`src/rtl/interp_10x_sequencer.sv`:
```
// interp_10x_sequencer: sample feed and strobe generator for the 10x interpolator atoms.
// Samples arrive over valid/ready into a one-entry holding register and are shifted
// into a 3-deep delay line once per input period (10 frames of 10 ticks).
module interp_10x_sequencer #(
   parameter int unsigned DIV = 1
) (
   input  logic       clk,
   input  logic       reset,
   input  logic       run,
   input  logic [7:0] s_data,
   input  logic       s_valid,
   output logic       s_ready,
   output logic       clk_en,
   output logic       clk_en_10x,
   output logic       msb_stage,
   output logic       end_stage,
   output logic [3:0] phase,
   output logic [7:0] sample_x0,
   output logic [7:0] sample_x1,
   output logic [7:0] sample_x2,
   output logic       underrun,
   output logic       busy
);

   localparam logic [7:0] PRE_LAST = 8'(DIV - 1);

   typedef enum logic {
      IDLE,
      RUN
   } state_t;

   state_t     state;
   state_t     state_next;
   logic [7:0] pre;
   logic [3:0] tick;
   logic [3:0] phase_cnt;
   logic [7:0] hold;
   logic       full;
   logic       start;
   logic       tick_strobe;
   logic       frame_wrap;
   logic       load;
   logic       take;

   // Sequencer state register
   always_ff @(posedge clk) begin
      if (reset) state <= IDLE;
      else       state <= state_next;
   end

   // Next state plus the per-cycle decodes: start, tick strobe, frame wrap, delay-line load
   always_comb begin
      state_next  = state;
      start       = 1'b0;
      tick_strobe = 1'b0;
      frame_wrap  = 1'b0;
      load        = 1'b0;
      case (state)
         IDLE: begin
            if (run) begin
               state_next = RUN;
               start      = 1'b1;
               load       = 1'b1;
            end
         end
         RUN: begin
            tick_strobe = (pre == 8'd0);
            frame_wrap  = (pre == PRE_LAST) && (tick == 4'd9);
            if (frame_wrap) begin
               if (!run)                    state_next = IDLE;
               else if (phase_cnt == 4'd9)  load       = 1'b1;
            end
         end
         default: state_next = IDLE;
      endcase
      s_ready = !full || load;
      take    = s_valid && s_ready;
   end

   // Prescaler, tick and phase counters; a start always begins a fresh phase-0 frame
   always_ff @(posedge clk) begin
      if (reset || start) begin
         pre       <= 8'd0;
         tick      <= 4'd0;
         phase_cnt <= 4'd0;
      end else if (state == RUN) begin
         if (pre == PRE_LAST) begin
            pre  <= 8'd0;
            tick <= (tick == 4'd9) ? 4'd0 : tick + 4'd1;
         end else begin
            pre <= pre + 8'd1;
         end
         if (frame_wrap) phase_cnt <= (phase_cnt == 4'd9) ? 4'd0 : phase_cnt + 4'd1;
      end
   end

   // Registered strobes describe the previous cycle's counters; phase freezes in IDLE
   always_ff @(posedge clk) begin
      if (reset) begin
         clk_en_10x <= 1'b0;
         clk_en     <= 1'b0;
         msb_stage  <= 1'b0;
         end_stage  <= 1'b0;
         busy       <= 1'b0;
         phase      <= 4'd0;
      end else begin
         clk_en_10x <= tick_strobe;
         clk_en     <= tick_strobe && (tick == 4'd0);
         msb_stage  <= tick_strobe && (tick == 4'd8);
         end_stage  <= tick_strobe && (tick == 4'd9);
         busy       <= (state == RUN);
         if (state == RUN) phase <= phase_cnt;
      end
   end

   // Holding register: a same-cycle load and transfer leaves it full with the new sample
   always_ff @(posedge clk) begin
      if (reset) begin
         hold <= 8'd0;
         full <= 1'b0;
      end else if (take) begin
         hold <= s_data;
         full <= 1'b1;
      end else if (load) begin
         full <= 1'b0;
      end
   end

   // Delay line shift; an empty holding register injects zero and latches the sticky underrun
   always_ff @(posedge clk) begin
      if (reset) begin
         sample_x0 <= 8'd0;
         sample_x1 <= 8'd0;
         sample_x2 <= 8'd0;
         underrun  <= 1'b0;
      end else if (load) begin
         sample_x2 <= sample_x1;
         sample_x1 <= sample_x0;
         sample_x0 <= full ? hold : 8'd0;
         if (!full) underrun <= 1'b1;
      end
   end

endmodule
```
`config.mk`:
```
export PLATFORM = ihp-sg13g2
export DESIGN_NAME = interp_10x_sequencer
export DESIGN_NICKNAME = d
export VERILOG_FILES = /design/src/rtl/interp_10x_sequencer.sv
export SDC_FILE = /design/constraint.sdc
export NUM_CORES = 1
export LEC_CHECK = 0
export BUFFER_PORTS_ARGS = -buffer_cell sg13g2_buf_4
export CORE_UTILIZATION = 25
export DETAILED_ROUTE_END_ITERATION = 7
export GPL_ROUTABILITY_DRIVEN = 1
export GPL_TIMING_DRIVEN = 0
export PLACE_DENSITY_LB_ADDON = 0.2
export SKIP_LAST_GASP = 1
export SLEW_MARGIN = 30
export SYNTH_ARGS = -nofsm -noshare
export SYNTH_HDL_FRONTEND = slang
export SYNTH_SLANG_ARGS = --single-unit
```
`constraint.sdc`:
```
create_clock -name clk -period 1.59 [get_ports clk]
set_clock_uncertainty 0.05 [all_clocks]
set_input_delay 0.0795 -clock clk [delete_from_list [all_inputs] [get_ports clk]]
set_output_delay 0.0795 -clock clk [all_outputs]
set_load 0.01 [all_outputs]
```
# Word-level counts from Yosys, hierarchy flattened
# Cells that the tools add are included.
# W data, S select, Z words.
[classes]
add_sub_neg = 3
n_eq_ne = 3
mux = 16
n_bitwise = 2
reduce_logical = 14
[ops]
columns = ["cell", "n"]
rows = [
  ["$mux W8", 2],
  ["$eq A4 B4 Y1 const B", 3],
  ["$mux W1", 10],
  ["$add A4 B1 Y4 const B", 2],
  ["$add A8 B1 Y8 const B", 1],
  ["$logic_not A8 Y1", 1],
  ["$mux W4", 2],
  ["$reduce_and A2 Y1", 3],
  ["$logic_and A1 B1 Y1", 5],
  ["$logic_not A4 Y1", 1],
  ["$pmux W1 S2", 2],
  ["$logic_or A1 B1 Y1", 2],
  ["$not A1 Y1", 2],
  ["$reduce_bool A2 Y1", 1],
  ["$logic_not A1 Y1", 1],
]
[totals]
register_bits = 60
inputBits = 12
out_inout_bits = 35
wordCells = 54

# Depth between registers and ports, before layout
# Gate-level depths: netlist (run 1).
[logic_depth]
ltp_word = 8
ltp_mapped = 8

# Least setup slack after synthesis (run 1)
# OpenSTA, ideal clock, no wires.
[synth_timing]
path_type = "register -> register"
startpoint = "register pre[0]"
endpoint = "register sample_x0[7]"
setup_ps = 118
arrival_ps = 1142
required_ps = 1422
slack_ps = 279
stages_incl_launch_ff = 9
n_path_buf = 3
synth_period_minus_slack_ps = 1311
path_cell_list = "dfrbpq_1 > nor4_2 > nand4_1 > buf_4 > o21ai_1 > nand2_2 > buf_8 > buf_16 > mux2_1"
[synth_via]
elab_chain_len = 4
[synth_lines]
columns = ["element", "line_no", "text"]
rows = [
  ["start: declaration", "34", "logic [7:0] pre;"],
  ["start signal: assignment", "91", "pre <= pre + 8'd1;"],
  ["$logic_not A8 Y1", "68", "frame_wrap = (pre == PRE_LAST) && (tick == 4'd9);"],
  ["$logic_and A1 B1 Y1", "68", ""],
  ["$mux W1", "69", "if (frame_wrap) begin"],
  ["$pmux W1 S2", "58", "case (state)"],
  ["end signal: assignment", "139", "sample_x0 <= full ? hold : 8'd0;"],
  ["end: declaration", "18", "output logic [7:0] sample_x0,"],
]
# No other way between the ends.
# A chain may end at the register's enable or synchronous reset.

# Final worst setup path (run 1)
[layout_timing]
startpoint = "register pre[5]"
endpoint = "output s_ready"
[layout_via]
elab_chain_len = 5
[layout_lines]
columns = ["element", "line_no", "text"]
rows = [
  ["$logic_not A8 Y1", "68", ""],
  ["$logic_and A1 B1 Y1", "68", ""],
  ["$mux W1", "69", ""],
  ["$pmux W1 S2", "58", ""],
  ["$logic_or A1 B1 Y1", "76", "s_ready = !full || load;"],
  ["end: declaration", "12", "output logic s_ready,"],
]
# No other way between the ends.

==> impl_metrics.sql, run 1 <==
INSERT INTO impl_metrics (metric_group, metric, value, unit) VALUES
('sta', 'hold_viol_final', '0', ''),
('route', 'ant_nets', '0', ''),
('power', 'comb_power_share', '5.0', '%'),
('grt', 'grt_usage', '4.477', '%'),
('worst_setup_path', 'crit_family', 'simple AND/OR/NAND/NOR gates', ''),
('route', 'vias', '2164', ''),
('finish', 'drive_above_1_share', '19.95', '%'),
('synthesis', 'largest_cells_by_area_after_synthesis', 'dfrbpq_1 56%, mux2_1 9.0%, nor2b_1 6.2%, nor2_1 4.3%, nor3_1 2.6%', ''),
('floorplan', 'num_rows', '37', ''),
('clock_network', 'cts_sinks', '60', ''),
('route', 'maxUsedRoutingLayer', 'Metal5', ''),
('worst_setup_path', 'critPathBufInv', '4', ''),
('sta', 'worstMarginPinSlew', '0.2757', 'ns'),
('route', 'drc_errors', '0', ''),
('power', 'power_switching_share', '15.36', '%'),
('route', 'dr.first_iter.drc_count', '59', ''),
('synthesis', 'ys.flop_type', 'dfrbpq_1', ''),
('finish', 'layout_commonest_cell', 'tiehi', ''),
('grt', 'initial_antenna_violation_count', '0', ''),
('clock_network', 'numCtsBuffers', '17', ''),
('grt', 'maximum_number_of_pins_on_one_net_before_global_route_repair', '17', ''),
('power', 'power.share.clock', '47.3', '%'),
('floorplan', 'die-area', '32270', 'µm²'),
('floorplan', 'initial_utilization', '25.96', '%'),
('route', 'drtPass1Iterations', '4', ''),
('route', 'route.final.wire_length', '9.867', 'mm'),
('sta', 'drv_fanout', '1', ''),
('place', 'gp_congestion', '0.4740', ''),
('finish', 'layout-area-overhead-vs-synth', '41.53', '%'),
('synthesis', 'synth.yosys.seq_area_share', '56.21', '%'),
('clock_network', 'ctsLongestPathBuffers', '2', ''),
('clock_network', 'cts_tree', 'built', ''),
('power', 'totalPowerFinal', '4376', 'µW'),
('power', 'power.leakage', '0.8499', 'µW'),
('outcome', 'run_status', 'finished with violations', ''),
('floorplan', 'die_height', '179.6', 'µm'),
('synthesis', 'ys_ff_latch', '60', ''),
('place', 'place.detailed.hpwl', '7.532', 'mm'),
('power', 'total_switching_power', '672.4', 'µW'),
('clock_network', 'cts_root_buffer', 'buf_8', ''),
('route', 'amount_of_wire_on_metal3_after_detailed_routing', '4.461', 'mm'),
('route', 'wl_per_cell', '23.16', 'µm'),
('synthesis', 'netlist.top_cell.by_area', 'dfrbpq_1', ''),
('synthesis', 'syn_avg_cell_area', '19.37', 'µm²'),
('worst_setup_path', 'slowest_delay', '0.19', 'ns'),
('sta', 'final-max-slew-violation-count', '0', ''),
('sta', 'finalHoldWorstSlack', '0.007863', 'ns'),
('outcome', 'failed_checks', 'fanout limit', ''),
('power', 'irDropWorstVdd', '9578', 'µV'),
('synthesis', 'synth.cell_area', '5229', 'µm²'),
('clock_network', 'clk_latency', '0.29', 'ns'),
('synthesis', 'number_of_synthesis_warnings', '1', ''),
('sta', 'post-route-period-util', '99.36', '%'),
('synthesis', 'synthDistinctLibCells', '30', ''),
('floorplan', 'die_x', '179.6', 'µm'),
('worst_setup_path', 'cp_common_cell', 'nand2_2', ''),
('grt', 'globalRoute.totalOverflow', '0', ''),
('route', 'wl_metal4', '128', 'µm'),
('worst_setup_path', 'critical_path.max_fanout', '3', ''),
('power', 'power_density', '591.3', 'nW/µm²'),
('floorplan', 'num_tap_cells', '0', ''),
('sta', 'setup_viol_count_final', '0', ''),
('route', 'drt-metal2-wl', '5.275', 'mm'),
('sta', 'rsz_0062_raised_after_global_routing', 'true', ''),
('worst_setup_path', 'critical_path.slowest_cell', 'dfrbpq_2', ''),
('finish', 'final-instance-count-excl-fill', '426', ''),
('finish', 'design.final.nets', '436', ''),
('sta', 'fmaxAchievable', '633.0', 'MHz'),
('worst_setup_path', 'critPathLaunchType', 'flop', ''),
('route', 'route.detailed.vias_per_inst', '5.080', ''),
('grt', 'global_route_wire_length_before_repair', '15.67', 'mm');
[power by group through the flow]
stage          Clock (µW)  Sequential, µW  Combinational [µW]
3_5_place_dp            0            2110                 199
3_3_place_gp            0            2110                 189
4_1_cts              2120            2090                 230
5_1_grt              2180            2090                 242
6_report             2070            2090                 218
2_1_floorplan           0            2110                 129
[synthesized netlist by cell type, drive strengths merged (2+ instances only)]
library cell / number
buf: 12
dlygate4sd2: 2
nor2b: 36
nand3b: 2
a21oi: 12
dfrbpq: 60
nand3: 5
xor2: 5
nor3: 15
nor4: 3
inv: 17
nand4: 4
nor2: 31
a21o: 2
o21ai: 6
xnor2: 6
nand2: 15
mux2: 32
[layer usage]
layer	global-route usage (%)	vias up
Metal5	0	-
Metal4	0	2
Metal3	7.306	30
Metal2	10.96	944
Metal1	-	1188
[area by class of cell]
type	count	area, µm²
fillers	1259	12740
flip-flops and latches	60	2945
multi-input cells	177	1960
repair buffers	77	983.4
clock buffers	17	749.3
tie cells	60	435.5
plain buffers	14	214.1
inverters	17	92.53
clock inverters	4	21.77
[tightest hold or removal path: stages]
cell	delay (ns)
buf_4	0.06
nor2b_1	0.07
mux2_1	0.11
[stage by stage]
stage | setup WS, ns | cell area (µm²)
after floorplan | 0.2794 | 5657
after global placement | 0.1494 | 6310
after detailed placement | -0.1105 | 6390
after CTS | -0.04800 | 7475
after global routing | -0.09845 | 7401
final | 0.01021 | 7401
[kinds of logic after synthesis]
group,count (synthesis),share of synthesized area (%)
DFF,60,56.21
other,1,0.1388
muxes,32,11.31
AOI/OAI and AO/OA,20,3.713
buffers and inverters,32,6.315
xor gates and xnor gates,11,3.053
and+or+nand+nor,114,19.26
[flip-flops by register name, indices dropped and copies added (netlist names)]
name / flops
hold: 8
pre: 8
sample_x0: 8
sample_x1: 8
sample_x2: 8
phase: 4
phase_cnt: 4
tick: 4
busy: 1
clk_en: 1
clk_en_10x: 1
end_stage: 1
full: 1
msb_stage: 1
state: 1
underrun: 1
[final timing paths]
path | start | end | slack (ns) | cells after the start
setup reg to reg | pre[5] | sample_x1[4] | 0.01 | 10
hold reg to reg | underrun | underrun | 0.26 | 2
setup / recovery | pre[5] | s_ready | 0.01 | 9
hold / removal | s_data[4] | hold[4] | 0.008 | 3
[repair_timing]
item                                    CTS  global route
hold buffers                              8             0
setup buffers                            19             1
pin swaps                                 6             4
hold endpoints to repair                  9             0
resized for setup                        12             3
gates cloned                              0             0
endpoints found under the setup margin   16            23
Note: power is estimated with default switching activity, not from simulation.
==> run 2: changes to the inputs <==
--- a/config.mk
+++ b/config.mk
@@ -10,7 +10,7 @@
 export DETAILED_ROUTE_END_ITERATION = 7
 export GPL_ROUTABILITY_DRIVEN = 1
 export GPL_TIMING_DRIVEN = 0
-export PLACE_DENSITY_LB_ADDON = 0.2
+export PLACE_DENSITY = 0.48
 export SKIP_LAST_GASP = 1
 export SLEW_MARGIN = 30
 export SYNTH_ARGS = -nofsm -noshare
==> constraint.sdc (replaced) <==
create_clock -name clk -period 1.4 [get_ports clk]
set_clock_uncertainty 0.05 [all_clocks]
set_input_delay 0.28 -clock clk [delete_from_list [all_inputs] [get_ports clk]]
set_output_delay 0.28 -clock clk [all_outputs]
set_load 0.01 [all_outputs]
==> run 2 against run 1 <==
  * Register-to-register slack worse by 0.37 ns
  * Critical endpoint unchanged
  * The flow finishes with violations (fanout limit, setup timing)
  * Critical path depth is 1 higher
  * Non-clock buffer count grew 9
  * Highest routed layer is now Metal4
  * Critical path type unchanged
  * Sequential power grew 13%
  * Core utilization increased by 0.68 points
  * Design area up 1.9%
  * Power is 15% higher
  * Sequential share of layout area fell by 0.68 points
  * Hold slack improved by 0.13 ns
  * Count of clock-buffer cells in the layout stayed put
  * Sequential cell count stayed put
==> impl_metrics.sql, run 2 (synthesis gave the netlist of run 1 again) <==
INSERT INTO impl_metrics (metric_group, metric, value, unit) VALUES
('outcome', 'run_status', 'finished with violations', ''),
('outcome', 'failed_checks', 'fanout limit, setup timing', ''),
('worst_setup_path', 'setup.worst_path.end_class', 'output pin', ''),
('route', 'drc_errors', '0', ''),
('floorplan', 'num_rows', '37', ''),
('place', 'buffer_ports.inserted', '45', ''),
('sta', 'final-max-slew-violation-count', '0', ''),
('route', 'route.final.wire_length', '9.982', 'mm'),
('worst_setup_path', 'r2r_start', 'pre[1]', ''),
('power', 'irDropWorstVdd', '20180', 'µV'),
('finish', 'layout_commonest_cell', 'tiehi', ''),
('sta', 'hold_viol_final', '0', ''),
('finish', 'fill_cells', '1263', ''),
('sta', 'timing.max_slew.rel_slack', '90.09', '%'),
('worst_setup_path', 'critPathLaunchType', 'flop', ''),
('floorplan', 'initial_utilization', '25.96', '%'),
('power', 'power_density', '664.7', 'nW/µm²'),
('route', 'ant_nets', '0', ''),
('route', 'drt-metal2-wl', '5.306', 'mm'),
('floorplan', 'num_tap_cells', '0', ''),
('floorplan', 'die-area', '32270', 'µm²'),
('floorplan', 'floorplan.io_pins', '47', ''),
('clock_network', 'cts_tree', 'built', ''),
('flow_run', 'drv_cap', '0', ''),
('worst_setup_path', 'regToRegSetupSlack', '-0.36', 'ns'),
('worst_setup_path', 'cp-endpoint', 's_ready', ''),
('sta', 'fmaxAchievable', '539.0', 'MHz'),
('worst_setup_path', 'worstSetupPathType', 'reg2out', ''),
('clock_network', 'cts_sinks', '60', ''),
('route', 'route.detailed.vias_per_inst', '4.943', ''),
('floorplan', 'die_height', '179.6', 'µm'),
('floorplan', 'die_x', '179.6', 'µm'),
('clock_network', 'ctsLongestPathBuffers', '2', ''),
('worst_setup_path', 'critical_path.max_fanout', '4', ''),
('clock_network', 'cts_root_buffer', 'buf_8', ''),
('worst_setup_path', 'timing.reg2reg.worst_path_depth', '16', ''),
('finish', 'design.final.nets', '445', ''),
('power', 'power.leakage', '0.8428', 'µW'),
('route', 'wl_per_cell', '22.95', 'µm'),
('grt', 'grt_usage', '4.464', '%'),
('grt', 'globalRoute.totalOverflow', '0', ''),
('route', 'dr.first_iter.drc_count', '61', ''),
('power', 'totalPowerFinal', '5011', 'µW'),
('route', 'wl_metal4', '136', 'µm'),
('grt', 'initial_antenna_violation_count', '0', ''),
('route', 'amount_of_wire_on_metal3_after_detailed_routing', '4.539', 'mm'),
('worst_setup_path', 'rr_endpoint', 'underrun', ''),
('finish', 'antenna-diode-count', '0', ''),
('clock_network', 'ctsHtreeMaxLevel', '4', ''),
('worst_setup_path', 'worst_setup_path_startpoint', 'pre[1]', ''),
('sta', 'finalHoldWorstSlack', '0.1338', 'ns'),
('grt', 'maximum_number_of_pins_on_one_net_before_global_route_repair', '17', ''),
('clock_network', 'clk_latency', '0.29', 'ns'),
('finish', 'layout.cells.most_common_list', '60 x tiehi, 55 x dfrbpq_1, 46 x buf_4, 41 x buf_1, 35 x nor2b_1', ''),
('hold_path', 'worst_hold_path_type', 'in2reg', ''),
('sta', 'finalCriticalPeriod', '1.855', 'ns'),
('place', 'place.detailed.hpwl', '7.433', 'mm'),
('floorplan', 'core_area', '20140', 'µm²'),
('worst_setup_path', 'critical_path.slowest_cell', 'dfrbpq_2', ''),
('grt', 'grt_pass1_vias', '2335', ''),
('sta', 'drv_fanout', '1', ''),
('hold_path', 'worstHoldPathCells', '3', ''),
('worst_setup_path', 'timing.critical_path.depth', '10', ''),
('finish', 'layout-area-overhead-vs-synth', '44.17', '%'),
('sta', 'post-route-period-util', '132.5', '%'),
('sta', 'worstMarginPinSlew', '0.2485', 'ns'),
('finish', 'drive_above_1_share', '20.92', '%'),
('worst_setup_path', 'crit_required', '1.07', 'ns'),
('worst_setup_path', 'crit_family', 'simple AND/OR/NAND/NOR gates', ''),
('worst_setup_path', 'worst-endpoint-arrival', '1.53', 'ns'),
('sta', 'rsz_0062_raised_after_global_routing', 'true', ''),
('worst_setup_path', 'critPathBufInv', '5', ''),
('grt', 'global_route_wire_length_before_repair', '15.42', 'mm'),
('route', 'drtPass1Iterations', '4', ''),
('place', 'placedInstanceArea', '6390', 'µm²'),
('place', 'gp_congestion', '0.4821', ''),
('sta', 'final_critical_path_setup_slack', '-0.4553', 'ns'),
('clock_network', 'numCtsBuffers', '17', ''),
('clock_network', 'worst_setup_hold_path_clk_slew', '0.03', 'ns'),
('worst_setup_path', 'critical_path.cell_chain', 'nor4_2, nand4_1, buf_4, o21ai_1, buf_1, nand2_2, buf_16, buf_16, nand2_2, buf_8', ''),
('finish', 'final_area', '7539', 'µm²'),
('sta', 'timing.setup.tns', '-5.094', 'ns'),
('worst_setup_path', 'slowest_delay', '0.20', 'ns'),
('sta', 'setup_viol_count_final', '27', ''),
('route', 'vias', '2150', '');
-- run 2: timing repair --
| action | 4_1_cts | 5_1_grt |
|---|---|---|
| pin swaps | 7 | 6 |
| setup endpoints to repair | 34 | 29 |
| hold buffers | 0 | 0 |
| resized for setup | 18 | 8 |
| endpoints found under the hold margin | 0 | 0 |
| setup buffers | 23 | 11 |
-- run 2: area by class of cell --
| cell class | count | area, µm² | share of cell area [%] |
|---|---|---|---|
| clock buffers | 17 | 749.3 | 9.940 |
| multi-input cells | 177 | 1960 | 25.99 |
| tie cells | 60 | 435.5 | 5.776 |
| repair buffers | 86 | 1118 | 14.83 |
| flip-flops and latches | 60 | 2948 | 39.11 |
| inverters | 17 | 92.53 | 1.227 |
| plain buffers | 14 | 214.1 | 2.840 |
| clock inverters | 4 | 21.77 | 0.2888 |
-- run 2: worst min path at each step --
stage                         from       end  slack [ns]
after global placement     tick[3]    clk_en        0.25
after floorplan            tick[3]    clk_en        0.22
after global routing           run  underrun        0.13
after CTS                      run     state        0.13
after detailed placement  phase[1]  phase[1]        0.25
final                          run     state        0.13
-- run 2: stage by stage --
step                utilization (%)  std cells  setup WS, ns
floorplan                         -        329      0.005908
global placement              31.33        374       -0.2248
detailed placement            31.73        385       -0.4988
CTS                           36.94        427       -0.4642
global route                  37.43        435       -0.5776
finish                        37.43        435       -0.4553
-- run 2: report_power, final --
part / internal (µW) / switching, µW / total (µW)
clock network: 1710 / 650 / 2370
registers: 2360 / 9.47 / 2370
logic: 149 / 123 / 272
-- run 2: routing by layer --
| layer | share of wire (%) | GRT usage (%) |
|---|---|---|
| Metal3 | 45 | 7.471 |
| Metal2 | 53 | 10.69 |
| Metal4 | 1.4 | 0 |
| Metal5 | 0 | 0 |
-- run 2: tightest hold or removal path: cells and delay by family --
family	cells	cell delay, ns
buffers and inverters	1	0.07
AND/OR/NAND/NOR	1	0.03
AO/OA/AOI/OAI	1	0.05
==> run 3: changes to the inputs <==
--- a/config.mk
+++ b/config.mk
@@ -6,11 +6,11 @@
 export NUM_CORES = 1
 export LEC_CHECK = 0
 export BUFFER_PORTS_ARGS = -buffer_cell sg13g2_buf_4
-export CORE_UTILIZATION = 25
+export CORE_UTILIZATION = 51
 export DETAILED_ROUTE_END_ITERATION = 7
 export GPL_ROUTABILITY_DRIVEN = 1
 export GPL_TIMING_DRIVEN = 0
-export PLACE_DENSITY = 0.48
+export PLACE_DENSITY = 0.83
 export SKIP_LAST_GASP = 1
 export SLEW_MARGIN = 30
 export SYNTH_ARGS = -nofsm -noshare
==> run 3 against run 2 <==
  * The flow still finishes with violations (fanout limit, setup timing)
  * Clock power fell by 43%
  * Non-clock buffer count grew 1
  * Core utilization is 36 points higher
  * Count of clock-buffer cells in the layout unchanged
  * Maximum frequency decreased by 4.6%
  * Sequential share of layout area is 1.7 points higher
  * Critical path depth unchanged
  * Power is 20% lower
  * Design area decreased by 4.0%
  * Via count up 3.6%
  * Sequential power hardly changed
  * First-iteration DRC count grew to 2.9 times the previous value
  * Critical path type unchanged
  * Critical endpoint unchanged
==> impl_metrics.sql, run 3 (synthesis gave the netlist of run 1 again) <==
INSERT INTO impl_metrics (metric_group, metric, value, unit) VALUES
('outcome', 'run_status', 'finished with violations', ''),
('worst_setup_path', 'timing.reg2reg.worst_path_depth', '17', ''),
('floorplan', 'die-area', '18570', 'µm²'),
('power', 'total_switching_power', '614.4', 'µW'),
('worst_setup_path', 'worst-endpoint-arrival', '1.61', 'ns'),
('floorplan', 'die_x', '136.3', 'µm'),
('power', 'power_density', '552.6', 'nW/µm²'),
('floorplan', 'die_height', '136.3', 'µm'),
('place', 'place_ws', '-0.4555', 'ns'),
('clock_network', 'ctsLongestPathBuffers', '2', ''),
('finish', 'fill_cells', '420', ''),
('route', 'wl_metal4', '401', 'µm'),
('worst_setup_path', 'critical_path.slowest_cell', 'dfrbpq_2', ''),
('finish', 'antenna-diode-count', '0', ''),
('sta', 'finalCriticalPeriod', '1.945', 'ns'),
('worst_setup_path', 'critPathLaunchType', 'flop', ''),
('route', 'vias', '2228', ''),
('route', 'route.final.wire_length', '9.906', 'mm'),
('sta', 'hold_viol_final', '0', ''),
('grt', 'grt_usage', '7.348', '%'),
('sta', 'drv_fanout', '1', ''),
('floorplan', 'num_tap_cells', '0', ''),
('finish', 'multi_input_logic_area', '1978', 'µm²'),
('worst_setup_path', 'setup.worst_path.end_class', 'output pin', ''),
('place', 'buffer_ports.inserted', '45', ''),
('power', 'power.leakage', '0.2247', 'µW'),
('sta', 'timing.setup.tns', '-6.653', 'ns'),
('worst_setup_path', 'worstSetupPathType', 'reg2out', ''),
('floorplan', 'floorplan.io_pins', '47', ''),
('finish', 'drive_above_1_share', '22.71', '%'),
('grt', 'grt_pass1_vias', '2265', ''),
('route', 'drc_errors', '0', ''),
('sta', 'timing.max_slew.rel_slack', '91.61', '%'),
('finish', 'layout_commonest_cell', 'tiehi', ''),
('worst_setup_path', 'slowest_delay', '0.20', 'ns'),
('sta', 'setup_viol_count_final', '27', ''),
('floorplan', 'initial_utilization', '52.78', '%'),
('sta', 'final_critical_path_setup_slack', '-0.5446', 'ns'),
('finish', 'layout-area-overhead-vs-synth', '38.38', '%'),
('route', 'wl_per_cell', '22.72', 'µm'),
('worst_setup_path', 'critPathBufInv', '5', ''),
('worst_setup_path', 'critical_path.cell_chain', 'nor4_2, nand4_1, buf_4, o21ai_1, buf_1, nand2_2, buf_16, buf_16, nand2_2, buf_8', ''),
('grt', 'global_route_wire_length_before_repair', '14.43', 'mm'),
('flow_run', 'drv_cap', '0', ''),
('floorplan', 'num_rows', '26', ''),
('grt', 'maximum_number_of_pins_on_one_net_before_global_route_repair', '17', ''),
('route', 'ant_nets', '0', ''),
('place', 'gp_congestion', '0.5001', ''),
('sta', 'worstMarginPinSlew', '0.2103', 'ns'),
('place', 'place.detailed.hpwl', '6.746', 'mm'),
('finish', 'layout.cells.most_common_list', '60 x tiehi, 52 x dfrbpq_1, 47 x buf_4, 41 x buf_1, 34 x nor2b_1', ''),
('power', 'comb_power_share', '7.0', '%'),
('finish', 'utilization', '73.04', '%'),
('sta', 'final-max-slew-violation-count', '0', ''),
('worst_setup_path', 'timing.critical_path.depth', '10', ''),
('worst_setup_path', 'critical_path.max_fanout', '4', ''),
('grt', 'globalRoute.totalOverflow', '0', ''),
('floorplan', 'core_area', '9907', 'µm²'),
('clock_network', 'ctsHtreeMaxLevel', '4', ''),
('power', 'intPower', '3384', 'µW'),
('power', 'power_switching_share', '15.37', '%'),
('worst_setup_path', 'crit_required', '1.07', 'ns'),
('sta', 'rsz_0062_raised_after_global_routing', 'true', ''),
('hold_path', 'worstHoldPathCells', '3', ''),
('worst_setup_path', 'crit_family', 'simple AND/OR/NAND/NOR gates', ''),
('clock_network', 'clk_latency', '0.33', 'ns'),
('finish', 'design.final.nets', '446', ''),
('route', 'amount_of_wire_on_metal3_after_detailed_routing', '3.802', 'mm'),
('hold_path', 'worst_hold_path_type', 'in2reg', ''),
('power', 'power.share.clock', '33.7', '%'),
('place', 'dpl.cell_count', '385', ''),
('clock_network', 'numCtsBuffers', '17', ''),
('finish', 'final-instance-count-excl-fill', '436', ''),
('sta', 'post-route-period-util', '138.9', '%'),
('clock_network', 'cts_root_buffer', 'buf_4', ''),
('clock_network', 'cts_hold_buf', '0', ''),
('power', 'sequentialPowerShare', '59.3', '%'),
('route', 'route.detailed.vias_per_inst', '5.110', ''),
('outcome', 'failed_checks', 'fanout limit, setup timing', ''),
('sta', 'finalHoldWorstSlack', '0.09678', 'ns'),
('sta', 'fmaxAchievable', '514.2', 'MHz'),
('grt', 'initial_antenna_violation_count', '0', ''),
('route', 'drt-metal2-wl', '5.658', 'mm'),
('finish', 'layout.area.seq', '2954', 'µm²'),
('route', 'drtPass1Iterations', '5', ''),
('power', 'irDropWorstVdd', '5473', 'µV'),
('clock_network', 'worst_setup_hold_path_clk_slew', '0.03', 'ns'),
('route', 'dr.first_iter.drc_count', '175', ''),
('clock_network', 'cts_sinks', '60', ''),
('clock_network', 'cts_tree', 'built', '');
## run 3: cell types whose count changed in the layout (fill, tap and decap cells not counted), moves of 3 or more
cell / change
buf_16: -15
dfrbpq_1: -3
dfrbpq_2: +3
buf_8: +14
## run 3: area by class of cell
| type | instances | area share, % |
|---|---|---|
| flip-flops and latches | 60 | 40.82 |
| multi-input cells | 177 | 27.33 |
| repair buffers | 87 | 15.87 |
| tie cells | 60 | 6.018 |
| clock buffers | 17 | 5.416 |
| plain buffers | 14 | 2.959 |
| inverters | 17 | 1.279 |
| clock inverters | 4 | 0.3009 |
## run 3: worst min-delay path, stage by stage
cell and delay [ns]:
buf_4 0.07, a21oi_1 0.05, nor2_1 0.04
## run 3: timing repair
action,4_1_cts,5_1_grt
cloned,0,0
hold endpoints to repair,0,0
pin swaps,6,9
gates resized for setup,23,14
endpoints found under the setup margin,26,38
setup buffers,26,11
## run 3: routing by layer
layer   up-vias  global-route usage, %  share of wire (%)
Metal3       77                  10.85                 38
Metal2      942                  19.58                 57
Metal1     1206                      -                  -
Metal4        3                      0                4.0
Metal5        -                      0               0.44
## run 3: power groups by stage
stage	sequential, µW	clock [µW]	combinational (µW)
5_1_grt	2370	1460	302
6_report	2370	1350	279
4_1_cts	2370	1370	249
3_3_place_gp	2390	0	200
2_1_floorplan	2390	0	146
3_5_place_dp	2390	0	213
## run 3: stage by stage
| stage | total power (µW) | area, µm² |
|---|---|---|
| after floorplan | 2538 | 5657 |
| after global placement | 2591 | 6310 |
| after detailed placement | 2606 | 6390 |
| after CTS | 3990 | 7091 |
| after global routing | 4138 | 7236 |
| final | 3999 | 7236 |
## run 3: final timing paths
kind	from	to	slack [ns]
min	run	state	0.1
max	pre[4]	s_ready	-0.54
min reg2reg	underrun	underrun	0.24
max reg2reg	pre[4]	underrun	-0.48
